<file path="config.mk">
export PLATFORM = ihp-sg13g2
export DESIGN_NAME = pe_array_sequencer
export DESIGN_NICKNAME = d
export VERILOG_FILES = /design/src/rtl/pe_array_sequencer.sv
export SDC_FILE = /design/constraint.sdc
export NUM_CORES = 1
export LEC_CHECK = 0
export ABC_CLOCK_PERIOD_IN_PS = 1400
export BUFFER_PORTS_ARGS = -buffer_cell sg13g2_buf_2
export CORE_MARGIN = 20
export CORE_UTILIZATION = 52
export DETAILED_ROUTE_END_ITERATION = 10
export GPL_ROUTABILITY_DRIVEN = 0
export PLACE_DENSITY = 0.8
export REMOVE_ABC_BUFFERS = 1
export SLEW_MARGIN = 20
export SYNTH_ARGS = -nofsm -noshare
export SYNTH_HDL_FRONTEND = slang
export SYNTH_SLANG_ARGS = --single-unit
</file>
<file path="constraint.sdc">
create_clock -name clock -period 1.4 [get_ports clock]
set_clock_uncertainty 0.15 [all_clocks]
set_input_delay 0.28 -clock clock [delete_from_list [all_inputs] [get_ports clock]]
set_output_delay 0.28 -clock clock [all_outputs]
set_load 0.03 [all_outputs]
</file>
<file path="src/rtl/pe_array_sequencer.sv">
// pe_array_sequencer: loads one control word per PE into a local bank over a
// valid/ready stream, then enables the whole PE row for a programmed number of
// cycles and pulses done. Sole driver of PE en and ctrl_signals_in.
module pe_array_sequencer #(
  parameter int NUM_PE  = 4,
  parameter int CTRL_W  = 8,
  parameter int CYCLE_W = 8
) (
  input  logic                       clock,
  input  logic                       reset_n,
  input  logic                       start,
  input  logic                       skip_load,
  input  logic [CYCLE_W-1:0]         run_cycles,
  input  logic                       abort,
  input  logic                       cfg_valid,
  input  logic [CTRL_W-1:0]          cfg_data,
  output logic                       cfg_ready,
  output logic [NUM_PE*CTRL_W-1:0]   ctrl_out,
  output logic [NUM_PE-1:0]          pe_en,
  output logic                       busy,
  output logic                       done
);

  // Index width kept at least 1 bit so a single-PE build still elaborates.
  localparam int IDX_W = (NUM_PE > 1) ? $clog2(NUM_PE) : 1;
  localparam logic [IDX_W-1:0]   LAST_IDX = IDX_W'(NUM_PE - 1);
  localparam logic [CYCLE_W-1:0] CNT_ONE  = CYCLE_W'(1);

  typedef enum logic [1:0] {
    S_IDLE = 2'd0,
    S_LOAD = 2'd1,
    S_RUN  = 2'd2,
    S_DONE = 2'd3
  } state_t;

  state_t             r_state;
  state_t             w_state_next;
  logic [IDX_W-1:0]   r_idx;
  logic [IDX_W-1:0]   w_idx_next;
  logic [CYCLE_W-1:0] r_cnt;
  logic [CYCLE_W-1:0] w_cnt_next;
  logic               w_wr_en;
  logic [CTRL_W-1:0]  r_bank [NUM_PE];

  // State, word index and run counter registers.
  always_ff @(posedge clock or negedge reset_n) begin
    if (!reset_n) begin
      r_state <= S_IDLE;
      r_idx   <= '0;
      r_cnt   <= '0;
    end else begin
      r_state <= w_state_next;
      r_idx   <= w_idx_next;
      r_cnt   <= w_cnt_next;
    end
  end

  // Next-state, index, counter and bank-write decode; abort overrides all.
  always_comb begin
    w_state_next = r_state;
    w_idx_next   = r_idx;
    w_cnt_next   = r_cnt;
    w_wr_en      = 1'b0;
    if (abort) begin
      w_state_next = S_IDLE;
      w_idx_next   = '0;
      w_cnt_next   = '0;
    end else begin
      case (r_state)
        S_IDLE: begin
          if (start) begin
            w_cnt_next = run_cycles;
            if (!skip_load) begin
              w_state_next = S_LOAD;
            end else if (run_cycles != '0) begin
              w_state_next = S_RUN;
            end else begin
              w_state_next = S_DONE;
            end
          end
        end
        S_LOAD: begin
          if (cfg_valid) begin
            w_wr_en = 1'b1;
            if (r_idx == LAST_IDX) begin
              w_idx_next   = '0;
              w_state_next = (r_cnt != '0) ? S_RUN : S_DONE;
            end else begin
              w_idx_next = r_idx + 1'b1;
            end
          end
        end
        S_RUN: begin
          // Leaving at a count of 1 means the counter can never wrap.
          w_cnt_next = r_cnt - 1'b1;
          if (r_cnt == CNT_ONE) begin
            w_state_next = S_DONE;
          end
        end
        S_DONE: begin
          w_state_next = S_IDLE;
        end
        default: begin
          w_state_next = S_IDLE;
        end
      endcase
    end
  end

  // Configuration bank: cleared by reset, written only by accepted LOAD words.
  always_ff @(posedge clock or negedge reset_n) begin
    if (!reset_n) begin
      for (int k = 0; k < NUM_PE; k++) begin
        r_bank[k] <= '0;
      end
    end else if (w_wr_en) begin
      r_bank[r_idx] <= cfg_data;
    end
  end

  // Each PE's control slice comes straight from its bank entry.
  generate
    for (genvar gi = 0; gi < NUM_PE; gi++) begin : g_ctrl
      assign ctrl_out[gi*CTRL_W +: CTRL_W] = r_bank[gi];
    end
  endgenerate

  // Status outputs decode from registered state; abort squashes ready so a
  // word presented alongside it is never consumed.
  assign cfg_ready = (r_state == S_LOAD) && !abort;
  assign pe_en     = {NUM_PE{r_state == S_RUN}};
  assign busy      = (r_state != S_IDLE);
  assign done      = (r_state == S_DONE);

endmodule

</file>
<file path="ihp-sg13g2_excerpts/config.mk">
# Excerpt of ihp-sg13g2/config.mk
# The design's config.mk overrides what is set with ?=.
export DONT_USE_CELLS += \
sg13g2_lgcp_1 \
sg13g2_sighold \
sg13g2_slgcp_1 \
sg13g2_dfrbp_2
export MIN_ROUTING_LAYER    ?= Metal2
export MAX_ROUTING_LAYER    ?= Metal5
</file>
<file path="ihp-sg13g2_excerpts/tech.lef">
# Excerpt of ihp-sg13g2/lef/sg13g2_tech.lef
LAYER Metal1
  TYPE ROUTING ;
  DIRECTION HORIZONTAL ;
  PITCH 0.42 ;
  WIDTH 0.16 ;
END Metal1
LAYER Metal2
  TYPE ROUTING ;
  DIRECTION VERTICAL ;
  PITCH 0.48 ;
  WIDTH 0.20 ;
END Metal2
LAYER Metal3
  TYPE ROUTING ;
  DIRECTION HORIZONTAL ;
  PITCH 0.42 ;
  WIDTH 0.20 ;
END Metal3
LAYER Metal4
  TYPE ROUTING ;
  DIRECTION VERTICAL ;
  PITCH 0.48 ;
  WIDTH 0.20 ;
END Metal4
LAYER Metal5
  TYPE ROUTING ;
  DIRECTION HORIZONTAL ;
  PITCH 0.42 ;
  WIDTH 0.20 ;
END Metal5
# Excerpt of ihp-sg13g2/lef/sg13g2_stdcell.lef
SITE CoreSite
  CLASS CORE ;
  SIZE 0.48 BY 3.78 ;
END CoreSite
</file>
<file path="ihp-sg13g2_excerpts/setRC.tcl">
# Excerpt of ihp-sg13g2/setRC.tcl
# Resistance in kohm and capacitance in pF, per um of wire. Final timing uses extracted values instead.
set_layer_rc -layer Metal2 -resistance 2.53519E-03 -capacitance 1.69121E-04
set_layer_rc -layer Metal3 -resistance 1.54329E-03 -capacitance 1.82832E-04
set_layer_rc -layer Metal4 -resistance 6.31424E-04 -capacitance 1.66454E-04
set_layer_rc -layer Metal5 -resistance 6.84051E-04 -capacitance 8.57431E-05
set_wire_rc -signal -resistance 2.07259E-03 -capacitance 1.73072E-04
set_wire_rc -clock -resistance 2.48603E-03 -capacitance 1.44812E-04
</file>
<file path="ihp-sg13g2_excerpts/cells.lib">
/* An excerpt, not the whole library; the values are those that the flow read. It holds, for a
   selection of cell families, the type with the most total area after synthesis (run 1). Some cells
   of the worst setup path after synthesis (run 1) are included. Some of that path's arcs have their
   delay table, with only the index points near the path's slews and loads. Of an arc's conditions,
   only those that set its delay on the path are kept. Everything else is left out. */
/* ihp-sg13g2/lib/sg13g2_stdcell_typ_1p20V_25C.lib */
library (sg13g2_stdcell_typ_1p20V_25C) {
  delay_model : table_lookup;
  capacitive_load_unit (1,pf);
  leakage_power_unit : "1pW";
  time_unit : "1ns";
  voltage_unit : "1V";
  input_threshold_pct_fall : 50;
  input_threshold_pct_rise : 50;
  nom_temperature : 25;
  nom_voltage : 1.2;
  output_threshold_pct_fall : 50;
  output_threshold_pct_rise : 50;
  slew_lower_threshold_pct_fall : 20;
  slew_lower_threshold_pct_rise : 20;
  slew_upper_threshold_pct_fall : 80;
  slew_upper_threshold_pct_rise : 80;
  operating_conditions (sg13g2_stdcell_typ_1p20V_25C) {
    process : 1;
    temperature : 25;
    voltage : 1.2;
  }
  lu_table_template (TIMING_DELAY_7x7ds1) {
    variable_1 : input_net_transition;
    variable_2 : total_output_net_capacitance;
  }
  cell (sg13g2_a21oi_1) {
    area : 9.072;
    cell_leakage_power : 114.477;
    pin (Y) {
      direction : "output";
      function : "!((A1*A2)+B1)";
    }
    pin (A1) {
      direction : "input";
      capacitance : 0.00301392;
      rise_capacitance : 0.00298592;
      fall_capacitance : 0.00304192;
    }
    pin (A2) {
      direction : "input";
      capacitance : 0.00304949;
      rise_capacitance : 0.00309582;
      fall_capacitance : 0.00300316;
    }
    pin (B1) {
      direction : "input";
      capacitance : 0.00287829;
      rise_capacitance : 0.0029488;
      fall_capacitance : 0.00280779;
    }
  }
  cell (sg13g2_and4_1) {
    area : 14.5152;
    pin (X) {
      direction : "output";
      function : "(A*B*C*D)";
      timing () {
        related_pin : "D";
        timing_sense : positive_unate;
        timing_type : combinational;
        cell_rise (TIMING_DELAY_7x7ds1) {
          index_1 ("0.0966, 0.174, 0.3294");
          index_2 ("0.001, 0.0234");
          values ( \
            "0.167619, 0.250848", \
            "0.188147, 0.272422", \
            "0.219707, 0.306693" \
          );
        }
      }
    }
    pin (A) {
      direction : "input";
      capacitance : 0.00236977;
      rise_capacitance : 0.0023564;
      fall_capacitance : 0.00238314;
    }
    pin (B) {
      direction : "input";
      capacitance : 0.00249579;
      rise_capacitance : 0.00253026;
      fall_capacitance : 0.00246131;
    }
    pin (C) {
      direction : "input";
      capacitance : 0.00249119;
      rise_capacitance : 0.00253497;
      fall_capacitance : 0.00244741;
    }
    pin (D) {
      direction : "input";
      capacitance : 0.00249915;
      rise_capacitance : 0.00255237;
      fall_capacitance : 0.00244592;
    }
  }
  cell (sg13g2_buf_2) {
    area : 9.072;
    pin (X) {
      direction : "output";
      function : "A";
      timing () {
        related_pin : "A";
        timing_sense : positive_unate;
        timing_type : combinational;
        cell_rise (TIMING_DELAY_7x7ds1) {
          index_1 ("0.0186, 0.0966");
          index_2 ("0.001, 0.0468");
          values ( \
            "0.0560683, 0.126202", \
            "0.0935084, 0.164723" \
          );
        }
      }
    }
    pin (A) {
      direction : "input";
      capacitance : 0.00261926;
      rise_capacitance : 0.002663;
      fall_capacitance : 0.00257552;
    }
  }
  cell (sg13g2_dfrbpq_1) {
    area : 48.9888;
    cell_leakage_power : 510.516;
    pin (Q) {
      direction : "output";
      function : "IQ";
    }
    pin (CLK) {
      direction : "input";
      capacitance : 0.00276968;
      rise_capacitance : 0.00296935;
      fall_capacitance : 0.00253673;
    }
    pin (D) {
      direction : "input";
      capacitance : 0.00141962;
      rise_capacitance : 0.00140953;
      fall_capacitance : 0.00142972;
    }
    pin (RESET_B) {
      direction : "input";
      capacitance : 0.00508666;
      rise_capacitance : 0.00509659;
      fall_capacitance : 0.00507838;
    }
    ff (IQ,IQN) {
      clear : "RESET_B'";
      clocked_on : "CLK";
      next_state : "D";
    }
  }
  cell (sg13g2_mux2_1) {
    area : 18.144;
    cell_leakage_power : 246.339;
    pin (X) {
      direction : "output";
      function : "(!S*A0)+(S*A1)";
      timing () {
        related_pin : "S";
        timing_sense : negative_unate;
        timing_type : combinational;
        when : "(A0 * !A1)";
        cell_fall (TIMING_DELAY_7x7ds1) {
          index_1 ("0.0186, 0.0966");
          index_2 ("0.001, 0.0234");
          values ( \
            "0.138607, 0.204684", \
            "0.171992, 0.237997" \
          );
        }
      }
    }
    pin (A0) {
      direction : "input";
      capacitance : 0.00278055;
      rise_capacitance : 0.00282301;
      fall_capacitance : 0.00273808;
    }
    pin (A1) {
      direction : "input";
      capacitance : 0.00288461;
      rise_capacitance : 0.0029269;
      fall_capacitance : 0.00284232;
    }
    pin (S) {
      direction : "input";
      capacitance : 0.00505031;
      rise_capacitance : 0.00509659;
      fall_capacitance : 0.00500403;
    }
  }
  cell (sg13g2_nand2_2) {
    area : 10.8864;
    pin (Y) {
      direction : "output";
      function : "!(A*B)";
      timing () {
        related_pin : "A";
        timing_sense : negative_unate;
        timing_type : combinational;
        cell_fall (TIMING_DELAY_7x7ds1) {
          index_1 ("0.0186, 0.0966");
          index_2 ("0.001, 0.0468, 0.078");
          values ( \
            "0.027759, 0.128487, 0.194985", \
            "0.0486642, 0.169885, 0.237191" \
          );
        }
      }
    }
    pin (A) {
      direction : "input";
      capacitance : 0.00559162;
      rise_capacitance : 0.00568422;
      fall_capacitance : 0.00549903;
    }
    pin (B) {
      direction : "input";
      capacitance : 0.00571313;
      rise_capacitance : 0.00595231;
      fall_capacitance : 0.00547395;
    }
  }
}
</file>
# Use of the excerpt's cells after synthesis (run 1)
# synth_cell_usage
cell_type,count,total_area_um2
dfrbpq_1,44,2155.5
mux2_1,34,616.9
a21oi_1,14,127.0
buf_2,3,27.2
and4_1,1,14.5
nand2_2,1,10.9
other types (23),82,769.3
total,179,3721.3

# Cell delays on the worst setup path before layout (run 1)
# No wires, ideal clock.
# synth_launch
path_type,input -> register
port_arrival_ns,0.2800
# synth_path_arcs
cell_type,pins,edges,input_transition_ns,fanout,output_load_pF,arc_delay_ns
inv_1,A->Y,fall->rise,0.0000,4,0.0144,0.0512
nand2_2,A->Y,rise->fall,0.0625,5,0.0224,0.0921
inv_1,A->Y,fall->rise,0.0830,2,0.0326,0.1462
and4_1,D->X,rise->rise,0.1430,1,0.0027,0.1861
buf_2,A->X,rise->rise,0.0389,8,0.0408,0.1270
mux2_1,S->X,rise->fall,0.0926,1,0.0014,0.1715
# synth_path_end
arrival_ns,1.0541
t_required_ns,1.1276
path_slack_ns,0.0736

==> results of run 1 <==
## cells in the final DEF, fill, tap and decap left out
cell,netlist,final
or2_1,3,3
nand3b_1,2,2
nor2b_1,1,1
and2_1,4,4
xor2_1,1,1
nand2b_1,3,3
a22oi_1,1,1
buf_1,6,20
nor2_1,10,10
xnor2_1,1,1
nor2b_2,1,1
and4_2,0,1
nand3_1,3,3
buf_2,3,65
a21oi_1,14,14
nor4_2,2,2
or4_1,1,1
mux2_1,34,34
nor4_1,5,5
o21ai_1,9,9
nand2_1,5,5
buf_4,0,11
dfrbpq_1,44,44
a221oi_1,3,3
a21o_1,1,1
nand2_2,1,1
inv_1,8,12
nor2_2,1,1
nand4_1,4,4
nor3_1,7,7
## power groups by stage
| stage | Combinational [mW] | Clock (mW) | Sequential (mW) |
|---|---|---|---|
| floorplan | 0.186 | 0 | 2.11 |
| global placement | 0.518 | 0 | 2.00 |
| detailed placement | 0.527 | 0 | 2.01 |
| CTS | 0.528 | 0.525 | 1.98 |
| global route | 0.565 | 0.571 | 1.99 |
| finish | 0.528 | 0.509 | 1.98 |
## cell type report
| type | count | area [um^2] | share of cell area (%) |
|---|---|---|---|
| sequential | 44 | 2160 | 47.2 |
| clock inverter | 4 | 21.8 | 0.477 |
| inverter | 8 | 43.5 | 0.953 |
| timing repair buffer | 87 | 764 | 16.7 |
| multi-input combinational | 118 | 1450 | 31.8 |
| clock buffer | 9 | 131 | 2.86 |
## per-stage QoR
| stage | instance area [um^2] | util, % | worst slack, ps | setup TNS, ps | power [mW] |
|---|---|---|---|---|---|
| after floorplan | 3650 | - | -225 | -1590 | 2.30 |
| after global placement | 4380 | 65.7 | 72.7 | 0 | 2.52 |
| after detailed placement | 4380 | 65.7 | 22.6 | 0 | 2.53 |
| after CTS | 4530 | 68.0 | 31.9 | 0 | 3.04 |
| after global routing | 4570 | 68.5 | -33.3 | -33.3 | 3.13 |
| final | 4570 | 68.5 | 79.0 | 0 | 3.02 |
## cell usage after synthesis, types with 2 or more instances
cell       n
nand3b_1   2
a21oi_1   14
buf_1      6
nor4_1     5
nand3_1    3
mux2_1    34
or2_1      3
inv_1      8
nor2_1    10
nor4_2     2
a221oi_1   3
nand4_1    4
o21ai_1    9
buf_2      3
nand2b_1   3
and2_1     4
dfrbpq_1  44
nor3_1     7
nand2_1    5
## routing by layer
| layer | share of wire [%] | global-route usage, % | wire length, um |
|---|---|---|---|
| Metal3 | 51 | 12.3 | 3700 |
| Metal2 | 48 | 14.0 | 3470 |
| Metal4 | 0.97 | 0 | 70 |
| Metal5 | 0 | 0 | 0 |
## final timing paths
check	start	to	slack (ps)	cells past startpoint
worst min-delay path	run_cycles[0]	r_cnt[0]	100	3
worst min register to register	ctrl_out[17]	ctrl_out[17]	170	1
worst max-delay path	r_state[0]	cfg_ready	80	4
max in group asynchronous	reset_n	ctrl_out[2]	590	3
worst max register to register	r_state[0]	ctrl_out[13]	110	5
min in group asynchronous	reset_n	r_state[1]	150	1
## kinds of logic after synthesis
kind of cell	after synthesis	share of synthesized area [%]
AOI/OAI and AO/OA	28	7.41
xor gates and xnor gates	2	0.780
buffers and inverters	17	3.07
DFF	44	57.9
muxes	34	16.6
and+or+nand+nor	54	14.2
## worst register-to-register path, stage by stage (launching register included)
cell	delay (ps)
dfrbpq_1	220
nor2b_2	160
nand2_2	100
inv_1	60
and4_2	290
mux2_1	200
## registers in the layout (all words and copies together), names as in the netlist
name and count:
ctrl_out 32, r_cnt 8, r_idx 2, r_state 2
## repair_timing
| action | 4_1_cts | 5_1_grt |
|---|---|---|
| setup buffers | 0 | 4 |
| gates resized for setup | 0 | 2 |
| hold buffers | 0 | 0 |
| setup endpoints to repair | 0 | 9 |
==> impl_metrics.env, run 1 <==
export IMPL_cts_num_sinks=44
export IMPL_crit_path_top_delay_cell="dfrbpq_1"
export IMPL_ctsRootBufferMaster="buf_4"
export IMPL_grt_start_max_net_pins=9
export IMPL_holdWs_ps=104
export IMPL_tap_cells=0
export IMPL_crit_fanout=5
export IMPL_dp_cells=253
export IMPL_yosysTopAreaCell="dfrbpq_1"
export IMPL_cts_max_level=3
export IMPL_synth_top_area_share_pct=57.9
export IMPL_pin_count=61
export IMPL_drt_wl_total_mm=7.23
export IMPL_outcome="finished, final reports clean"
export IMPL_track_usage_pct=6.56
export IMPL_via_per_inst=5.88
export IMPL_pwr_share_clk_pct=16.8
export IMPL_num_rows=21
export IMPL_syn_avg_cell_area_um2=20.8
export IMPL_slowest_delay_ps=220
export IMPL_fp_dieH_um=125
export IMPL_setup_viol_count_final=0
export IMPL_p_sw_mw=0.644
export IMPL_power_leakage_nw=162
export IMPL_ys_top_cells_by_area="dfrbpq_1, mux2_1, a21oi_1"
export IMPL_numPortBuffers=60
export IMPL_cts_buffer_depth=2
export IMPL_synth_cell_types=29
export IMPL_overflow=0
export IMPL_arrival_ps=890
export IMPL_drv_fanout=0
export IMPL_yosys_warnings=1
export IMPL_vias=1587
export IMPL_swShare_pct=21.3
export IMPL_place_hpwl_mm=5.77
export IMPL_slew_limit_headroom_pct=87.1
export IMPL_synth_seq_area_share_pct=57.9
export IMPL_drv_slew=0
export IMPL_fill_cells=297
export IMPL_cts_buffers=9
export IMPL_area_delta_synth_final_pct=22.8
export IMPL_first_iter_violations=71
export IMPL_antenna_found_initial=0
export IMPL_fin_nets=290
export IMPL_grt_pass1_wl_mm=11.0
export IMPL_min_period_ps=1320
export IMPL_hp_class="input port to register"
export IMPL_seq_power_share_pct=65.7
export IMPL_period_share_pct=94.4
export IMPL_syn_area_um2=3720
export IMPL_synth_flop_cell="dfrbpq_1"
export IMPL_grt_pass1_vias=1696
export IMPL_antenna_left=0
export IMPL_endpoint_kind="primary output"
export IMPL_path_class="register to primary output"
export IMPL_drc=0
export IMPL_die_area_um2=15500
export IMPL_clk_pin_slew_ps=40
export IMPL_die_w_um=125
export IMPL_hold_viol=0
export IMPL_p_int_mw=2.38
export IMPL_antennaDiodeCount=0
export IMPL_firstDrtPassIters=4
export IMPL_fmax_mhz=757
export IMPL_crit_required_ps=970
export IMPL_worst_pin_slew_ps=324
export IMPL_pwr_share_comb_pct=17.5
export IMPL_critical_path_top_delay_family="simple AND/OR/NAND/NOR gates"
export IMPL_power_density_nw_per_um2=661
export IMPL_clkLatencyLatePin_ps=220
export IMPL_initial_core_util_pct=55.8
export IMPL_fin_cells=270
export IMPL_path_buf_inv=2
export IMPL_wl_per_cell_um=26.8
export IMPL_worstPathCellList="nor2b_2, nand2_2, inv_1, buf_2"
export IMPL_drive_above_1_share_pct=30.4
export IMPL_netlist_instances=179
export IMPL_coreArea_um2=6670
export IMPL_cts_tree="built"
export IMPL_drv_cap=0
export IMPL_vdd_drop_max_uv=4690
export IMPL_critPathLaunchType="register"
export IMPL_synth_seq_cells=44
Power figures use the tool's default switching activity.
==> run 2, diff against run 1 <==
- ABC_CLOCK_PERIOD_IN_PS: 1400 -> default
- PLACE_DENSITY: 0.8 -> 0.78
- clock period: 1.4 -> 1.3 ns (I/O delays scaled with it)
==> run 2 against run 1 <==
  * Largest power group unchanged
  * Utilization up 1.7 points
  * Sequential share of layout area down 1.0 points
  * Cell area up 2.4%
  * Setup slack worse by 34 ps
==> impl_metrics.env, run 2 (synthesized netlist as in run 1, its figures left out) <==
export IMPL_period_share_pct=96.6
export IMPL_clk_pin_slew_ps=50
export IMPL_path_class="register to primary output"
export IMPL_cts_buffers=9
export IMPL_power_density_nw_per_um2=700
export IMPL_coreArea_um2=6670
export IMPL_first_iter_violations=64
export IMPL_ctsRootBufferMaster="buf_4"
export IMPL_clkLatencyLatePin_ps=220
export IMPL_place_hpwl_mm=5.78
export IMPL_cts_buffer_depth=2
export IMPL_initial_core_util_pct=55.8
export IMPL_cts_max_level=3
export IMPL_slew_limit_headroom_pct=89.9
export IMPL_crit_required_ps=890
export IMPL_numPortBuffers=60
export IMPL_die_area_um2=15500
export IMPL_setup_viol_count_final=0
export IMPL_largest_reg_flops=32
export IMPL_hold_viol=0
export IMPL_pin_count=61
export IMPL_drc=0
export IMPL_metal3_length_mm=3.61
export IMPL_grt_start_max_net_pins=9
export IMPL_arrival_ps=850
export IMPL_overflow=0
export IMPL_fill_cells=305
export IMPL_firstDrtPassIters=4
export IMPL_r2r_start="r_state[0]"
export IMPL_regArea_um2=2160
export IMPL_drv_fanout=0
export IMPL_num_rows=21
export IMPL_multiInputGateArea_um2=1460
export IMPL_fmax_mhz=797
export IMPL_final_cell_mix="buf_2, dfrbpq_1, mux2_1, buf_1, buf_4"
export IMPL_wl_per_cell_um=27.1
export IMPL_ctsHoldBuffers=0
export IMPL_drv_slew=0
export IMPL_wl_metal4_um=150
export IMPL_track_usage_pct=6.64
export IMPL_holdWs_ps=75.2
export IMPL_reg2reg_depth=7
export IMPL_crit_fanout=6
export IMPL_tap_cells=0
export IMPL_antennaDiodeCount=0
export IMPL_outcome="finished, final reports clean"
export IMPL_hold_path_depth=3
export IMPL_final_util_pct=70.2
export IMPL_antenna_found_initial=0
export IMPL_area_delta_synth_final_pct=25.7
export IMPL_endpoint_kind="primary output"
export IMPL_drive_above_1_share_pct=33.0
export IMPL_drt_wl_total_mm=7.32
export IMPL_hp_class="input port to register"
export IMPL_grt_pass1_vias=1682
export IMPL_fin_nets=290
export IMPL_wl_metal2_mm=3.56
export IMPL_vias=1609
export IMPL_cts_tree="built"
export IMPL_fp_dieH_um=125
export IMPL_startpoint="r_state[0]"
export IMPL_via_per_inst=5.96
export IMPL_hold_start="run_cycles[0]"
export IMPL_antenna_left=0
export IMPL_drv_cap=0
export IMPL_die_w_um=125
export IMPL_power_leakage_nw=156
export IMPL_worst_pin_slew_ps=253
export IMPL_min_period_ps=1260
export IMPL_cts_num_sinks=44
export IMPL_layout_commonest_cell="buf_2"
export IMPL_vdd_drop_max_uv=4450
export IMPL_critPathLaunchType="register"
export IMPL_highest_layer="Metal4"
export IMPL_grt_pass1_wl_mm=11.1
==> run 2: changes by cell type in the layout (fill, tap and decap cells not counted), moves of 2 or more <==
cell	change
buf_2	-5
buf_8	+5
dfrbpq_1	-2
buf_1	-4
buf_4	+4
dfrbpq_2	+2
==> run 2: worst paths after layout <==
path	to	slack [ps]
max in group asynchronous	r_cnt[4]	540
setup / recovery	pe_en[1]	40
hold / removal	r_cnt[0]	80
hold reg to reg	ctrl_out[9]	170
min in group asynchronous	ctrl_out[4]	150
setup reg to reg	ctrl_out[24]	100
==> run 2: area by class of cell <==
type / instances / share of cell area (%)
Clock buffer: 9 / 2.79
Timing Repair Buffer: 87 / 18.5
Clock inverter: 4 / 0.465
Inverter: 8 / 0.969
Sequential cell: 44 / 46.1
Multi-Input combinational cell: 118 / 31.1
==> run 2: repair_timing <==
action | CTS | global route
gates resized for setup | 4 | 8
setup endpoints to repair | 7 | 6
pin swaps | 1 | 0
setup buffers | 2 | 0
==> run 2: where the power goes <==
group | total (mW) | internal (mW) | switching [mW]
combinational | 0.583 | 0.249 | 0.334
clock | 0.560 | 0.264 | 0.297
sequential | 2.13 | 2.06 | 0.0698
==> run 2: critical path, cell delays in order (launching register included) <==
cell and delay, ps:
dfrbpq_2 190, nand2b_2 120, inv_2 70, buf_2 120, buf_4 120
==> run 2: per-stage QoR <==
stage / instances / instance area (um^2) / setup TNS, ps / total power [mW] / worst slack (ps)
CTS: 270 / 4650 / 0 / 3.28 / 15.8
detailed placement: 255 / 4470 / 0 / 2.73 / 26.1
global placement: 255 / 4470 / 0 / 2.72 / 68.2
floorplan: 170 / 3650 / -4190 / 2.47 / -325
finish: 270 / 4680 / 0 / 3.27 / 44.8
global route: 270 / 4680 / -50.0 / 3.39 / -13.8
==> run 2: per-layer routing <==
layer | up-vias | GRT usage, %
Metal1 | 853 | -
Metal2 | 720 | 15.2
Metal3 | 36 | 11.7
Metal4 | 0 | 0
Metal5 | - | 0
==> run 3, diff against run 2 <==
- RECOVER_POWER: default -> 25
==> run 3 against run 2 <==
  * Count of clock-buffer cells in the layout unchanged
  * Worst hold slack better by 1.1 ps
  * Via count down 0.87%
  * First-iteration DRC count up 1.6%
  * Power down 0.14%
  * Final cell count unchanged
  * Sequential power about the same
  * Die area unchanged
  * Cell area down 0.58%
  * Non-clock buffer count unchanged
  * Utilization down 0.41 points
==> impl_metrics.env, run 3 (synthesized netlist as in run 1, its figures left out) <==
export IMPL_outcome="finished, final reports clean"
export IMPL_cts_tree="built"
export IMPL_ctsRootBufferMaster="buf_4"
export IMPL_tns_ps=0
export IMPL_swShare_pct=21.4
export IMPL_power_mw=3.27
export IMPL_rrSetupSlack_ps=100
export IMPL_critical_path_top_delay_family="buffers and inverters"
export IMPL_die_w_um=125
export IMPL_hold_viol=0
export IMPL_die_area_um2=15500
export IMPL_cts_buffer_depth=2
export IMPL_drt_wl_total_mm=7.31
export IMPL_crit_path_top_delay_cell="dfrbpq_2"
export IMPL_grt_pass1_vias=1682
export IMPL_first_iter_violations=65
export IMPL_fin_nets=290
export IMPL_drv_cap=0
export IMPL_antenna_left=0
export IMPL_grt_pass1_wl_mm=11.1
export IMPL_fmax_mhz=797
export IMPL_slowest_delay_ps=190
export IMPL_path_buf_inv=3
export IMPL_hp_class="input port to register"
export IMPL_slew_limit_headroom_pct=89.9
export IMPL_cts_buffers=9
export IMPL_setup_viol_count_final=0
export IMPL_reg2reg_depth=7
export IMPL_r2r_end="ctrl_out[24]"
export IMPL_num_rows=21
export IMPL_critPathLaunchType="register"
export IMPL_seq_power_share_pct=65.2
export IMPL_power_leakage_nw=157
export IMPL_antenna_found_initial=0
export IMPL_cts_max_level=3
export IMPL_fin_cells=270
export IMPL_clkLatencyLatePin_ps=230
export IMPL_crit_required_ps=890
export IMPL_area_delta_synth_final_pct=25.0
export IMPL_endpoint_kind="primary output"
export IMPL_layout_commonest_cell="buf_2"
export IMPL_wl_per_cell_um=27.1
export IMPL_final_cell_mix="buf_2, dfrbpq_1, mux2_1, buf_1"
export IMPL_startpoint="r_state[0]"
export IMPL_path_class="register to primary output"
export IMPL_initial_core_util_pct=55.8
export IMPL_dp_cells=255
export IMPL_p_int_mw=2.57
export IMPL_arrival_ps=850
export IMPL_via_per_inst=5.91
export IMPL_drv_slew=0
export IMPL_power_density_nw_per_um2=703
export IMPL_fp_dieH_um=125
export IMPL_worstSetupPathDepth=4
export IMPL_ctsHoldBuffers=0
export IMPL_fin_ws_ps=44.7
export IMPL_min_period_ps=1260
export IMPL_p_sw_mw=0.700
export IMPL_drive_above_1_share_pct=31.5
export IMPL_drv_fanout=0
export IMPL_coreArea_um2=6670
export IMPL_place_hpwl_mm=5.78
export IMPL_largest_reg_flops=32
export IMPL_holdWs_ps=76.3
export IMPL_track_usage_pct=6.64
export IMPL_worstPathCellList="nand2b_2, inv_2, buf_2, buf_4"
export IMPL_numPortBuffers=60
export IMPL_tap_cells=0
export IMPL_pin_count=61
export IMPL_dp_slack_ps=26.1
export IMPL_crit_fanout=6
export IMPL_vdd_drop_max_uv=4450
export IMPL_cts_num_sinks=44
export IMPL_pwr_share_comb_pct=17.7
export IMPL_pwr_share_clk_pct=17.1
export IMPL_r2r_start="r_state[0]"
export IMPL_firstDrtPassIters=4
export IMPL_fill_cells=308
export IMPL_worst_pin_slew_ps=253
export IMPL_clk_pin_slew_ps=50
export IMPL_period_share_pct=96.6
export IMPL_grt_start_max_net_pins=9
export IMPL_drc=0
export IMPL_cp_endpoint="pe_en[1]"
export IMPL_overflow=0
export IMPL_antennaDiodeCount=0
export IMPL_vias=1595
run 3: changes by cell type in the layout (fill, tap and decap cells not counted):
| cell | previous run | this run |
|---|---|---|
| buf_8 | 5 | 4 |
| buf_2 | 60 | 58 |
| buf_1 | 16 | 20 |
| buf_4 | 15 | 14 |
run 3: worst min-delay path by stage:
stage | start | to | cells after the start
final | run_cycles[0] | r_cnt[0] | 3
after global routing | run_cycles[0] | r_cnt[0] | 3
after CTS | run_cycles[0] | r_cnt[0] | 3
after detailed placement | ctrl_out[9] | ctrl_out[9] | 1
after global placement | ctrl_out[7] | ctrl_out[7] | 1
after floorplan | r_cnt[3] | r_cnt[3] | 2
run 3: repair_timing:
action | CTS | global route
pin swaps | 1 | 0
endpoints found under the setup margin | 7 | 6
setup buffers | 2 | 0
gates resized for setup | 4 | 8
run 3: power groups by stage:
stage | Combinational (mW) | Clock (mW) | Sequential (mW)
2_1_floorplan | 0.200 | 0 | 2.27
3_3_place_gp | 0.569 | 0 | 2.15
3_5_place_dp | 0.575 | 0 | 2.15
4_1_cts | 0.580 | 0.572 | 2.13
5_1_grt | 0.616 | 0.624 | 2.14
6_report | 0.578 | 0.560 | 2.13
run 3: cell type report:
| type | count | area (um^2) | area share (%) |
|---|---|---|---|
| sequential | 44 | 2160 | 46.4 |
| inverter | 8 | 45.4 | 0.975 |
| clock inverter | 4 | 21.8 | 0.468 |
| multi-input combinational | 118 | 1460 | 31.3 |
| timing repair buffer | 87 | 838 | 18.0 |
| clock buffer | 9 | 131 | 2.81 |
run 3: worst register-to-register path: cells and delay by family, from the launching register on:
kind	cells	stage delay, ps
buffers and inverters	3	290
flip-flops	1	200
AND/OR/NAND/NOR	3	270
multiplexers	1	160
run 3: metrics by stage:
stage	area [um^2]	utilization, %
CTS	4650	69.7
finish	4650	69.8
detailed placement	4470	67.0
global route	4650	69.8
global placement	4470	67.0
floorplan	3650	-
run 3: per-layer routing:
layer,vias to the layer above,GRT usage [%],wire length [um]
Metal5,-,0,0
Metal4,0,0,153
Metal3,29,11.7,3590
Metal2,713,15.2,3570
Metal1,853,-,-
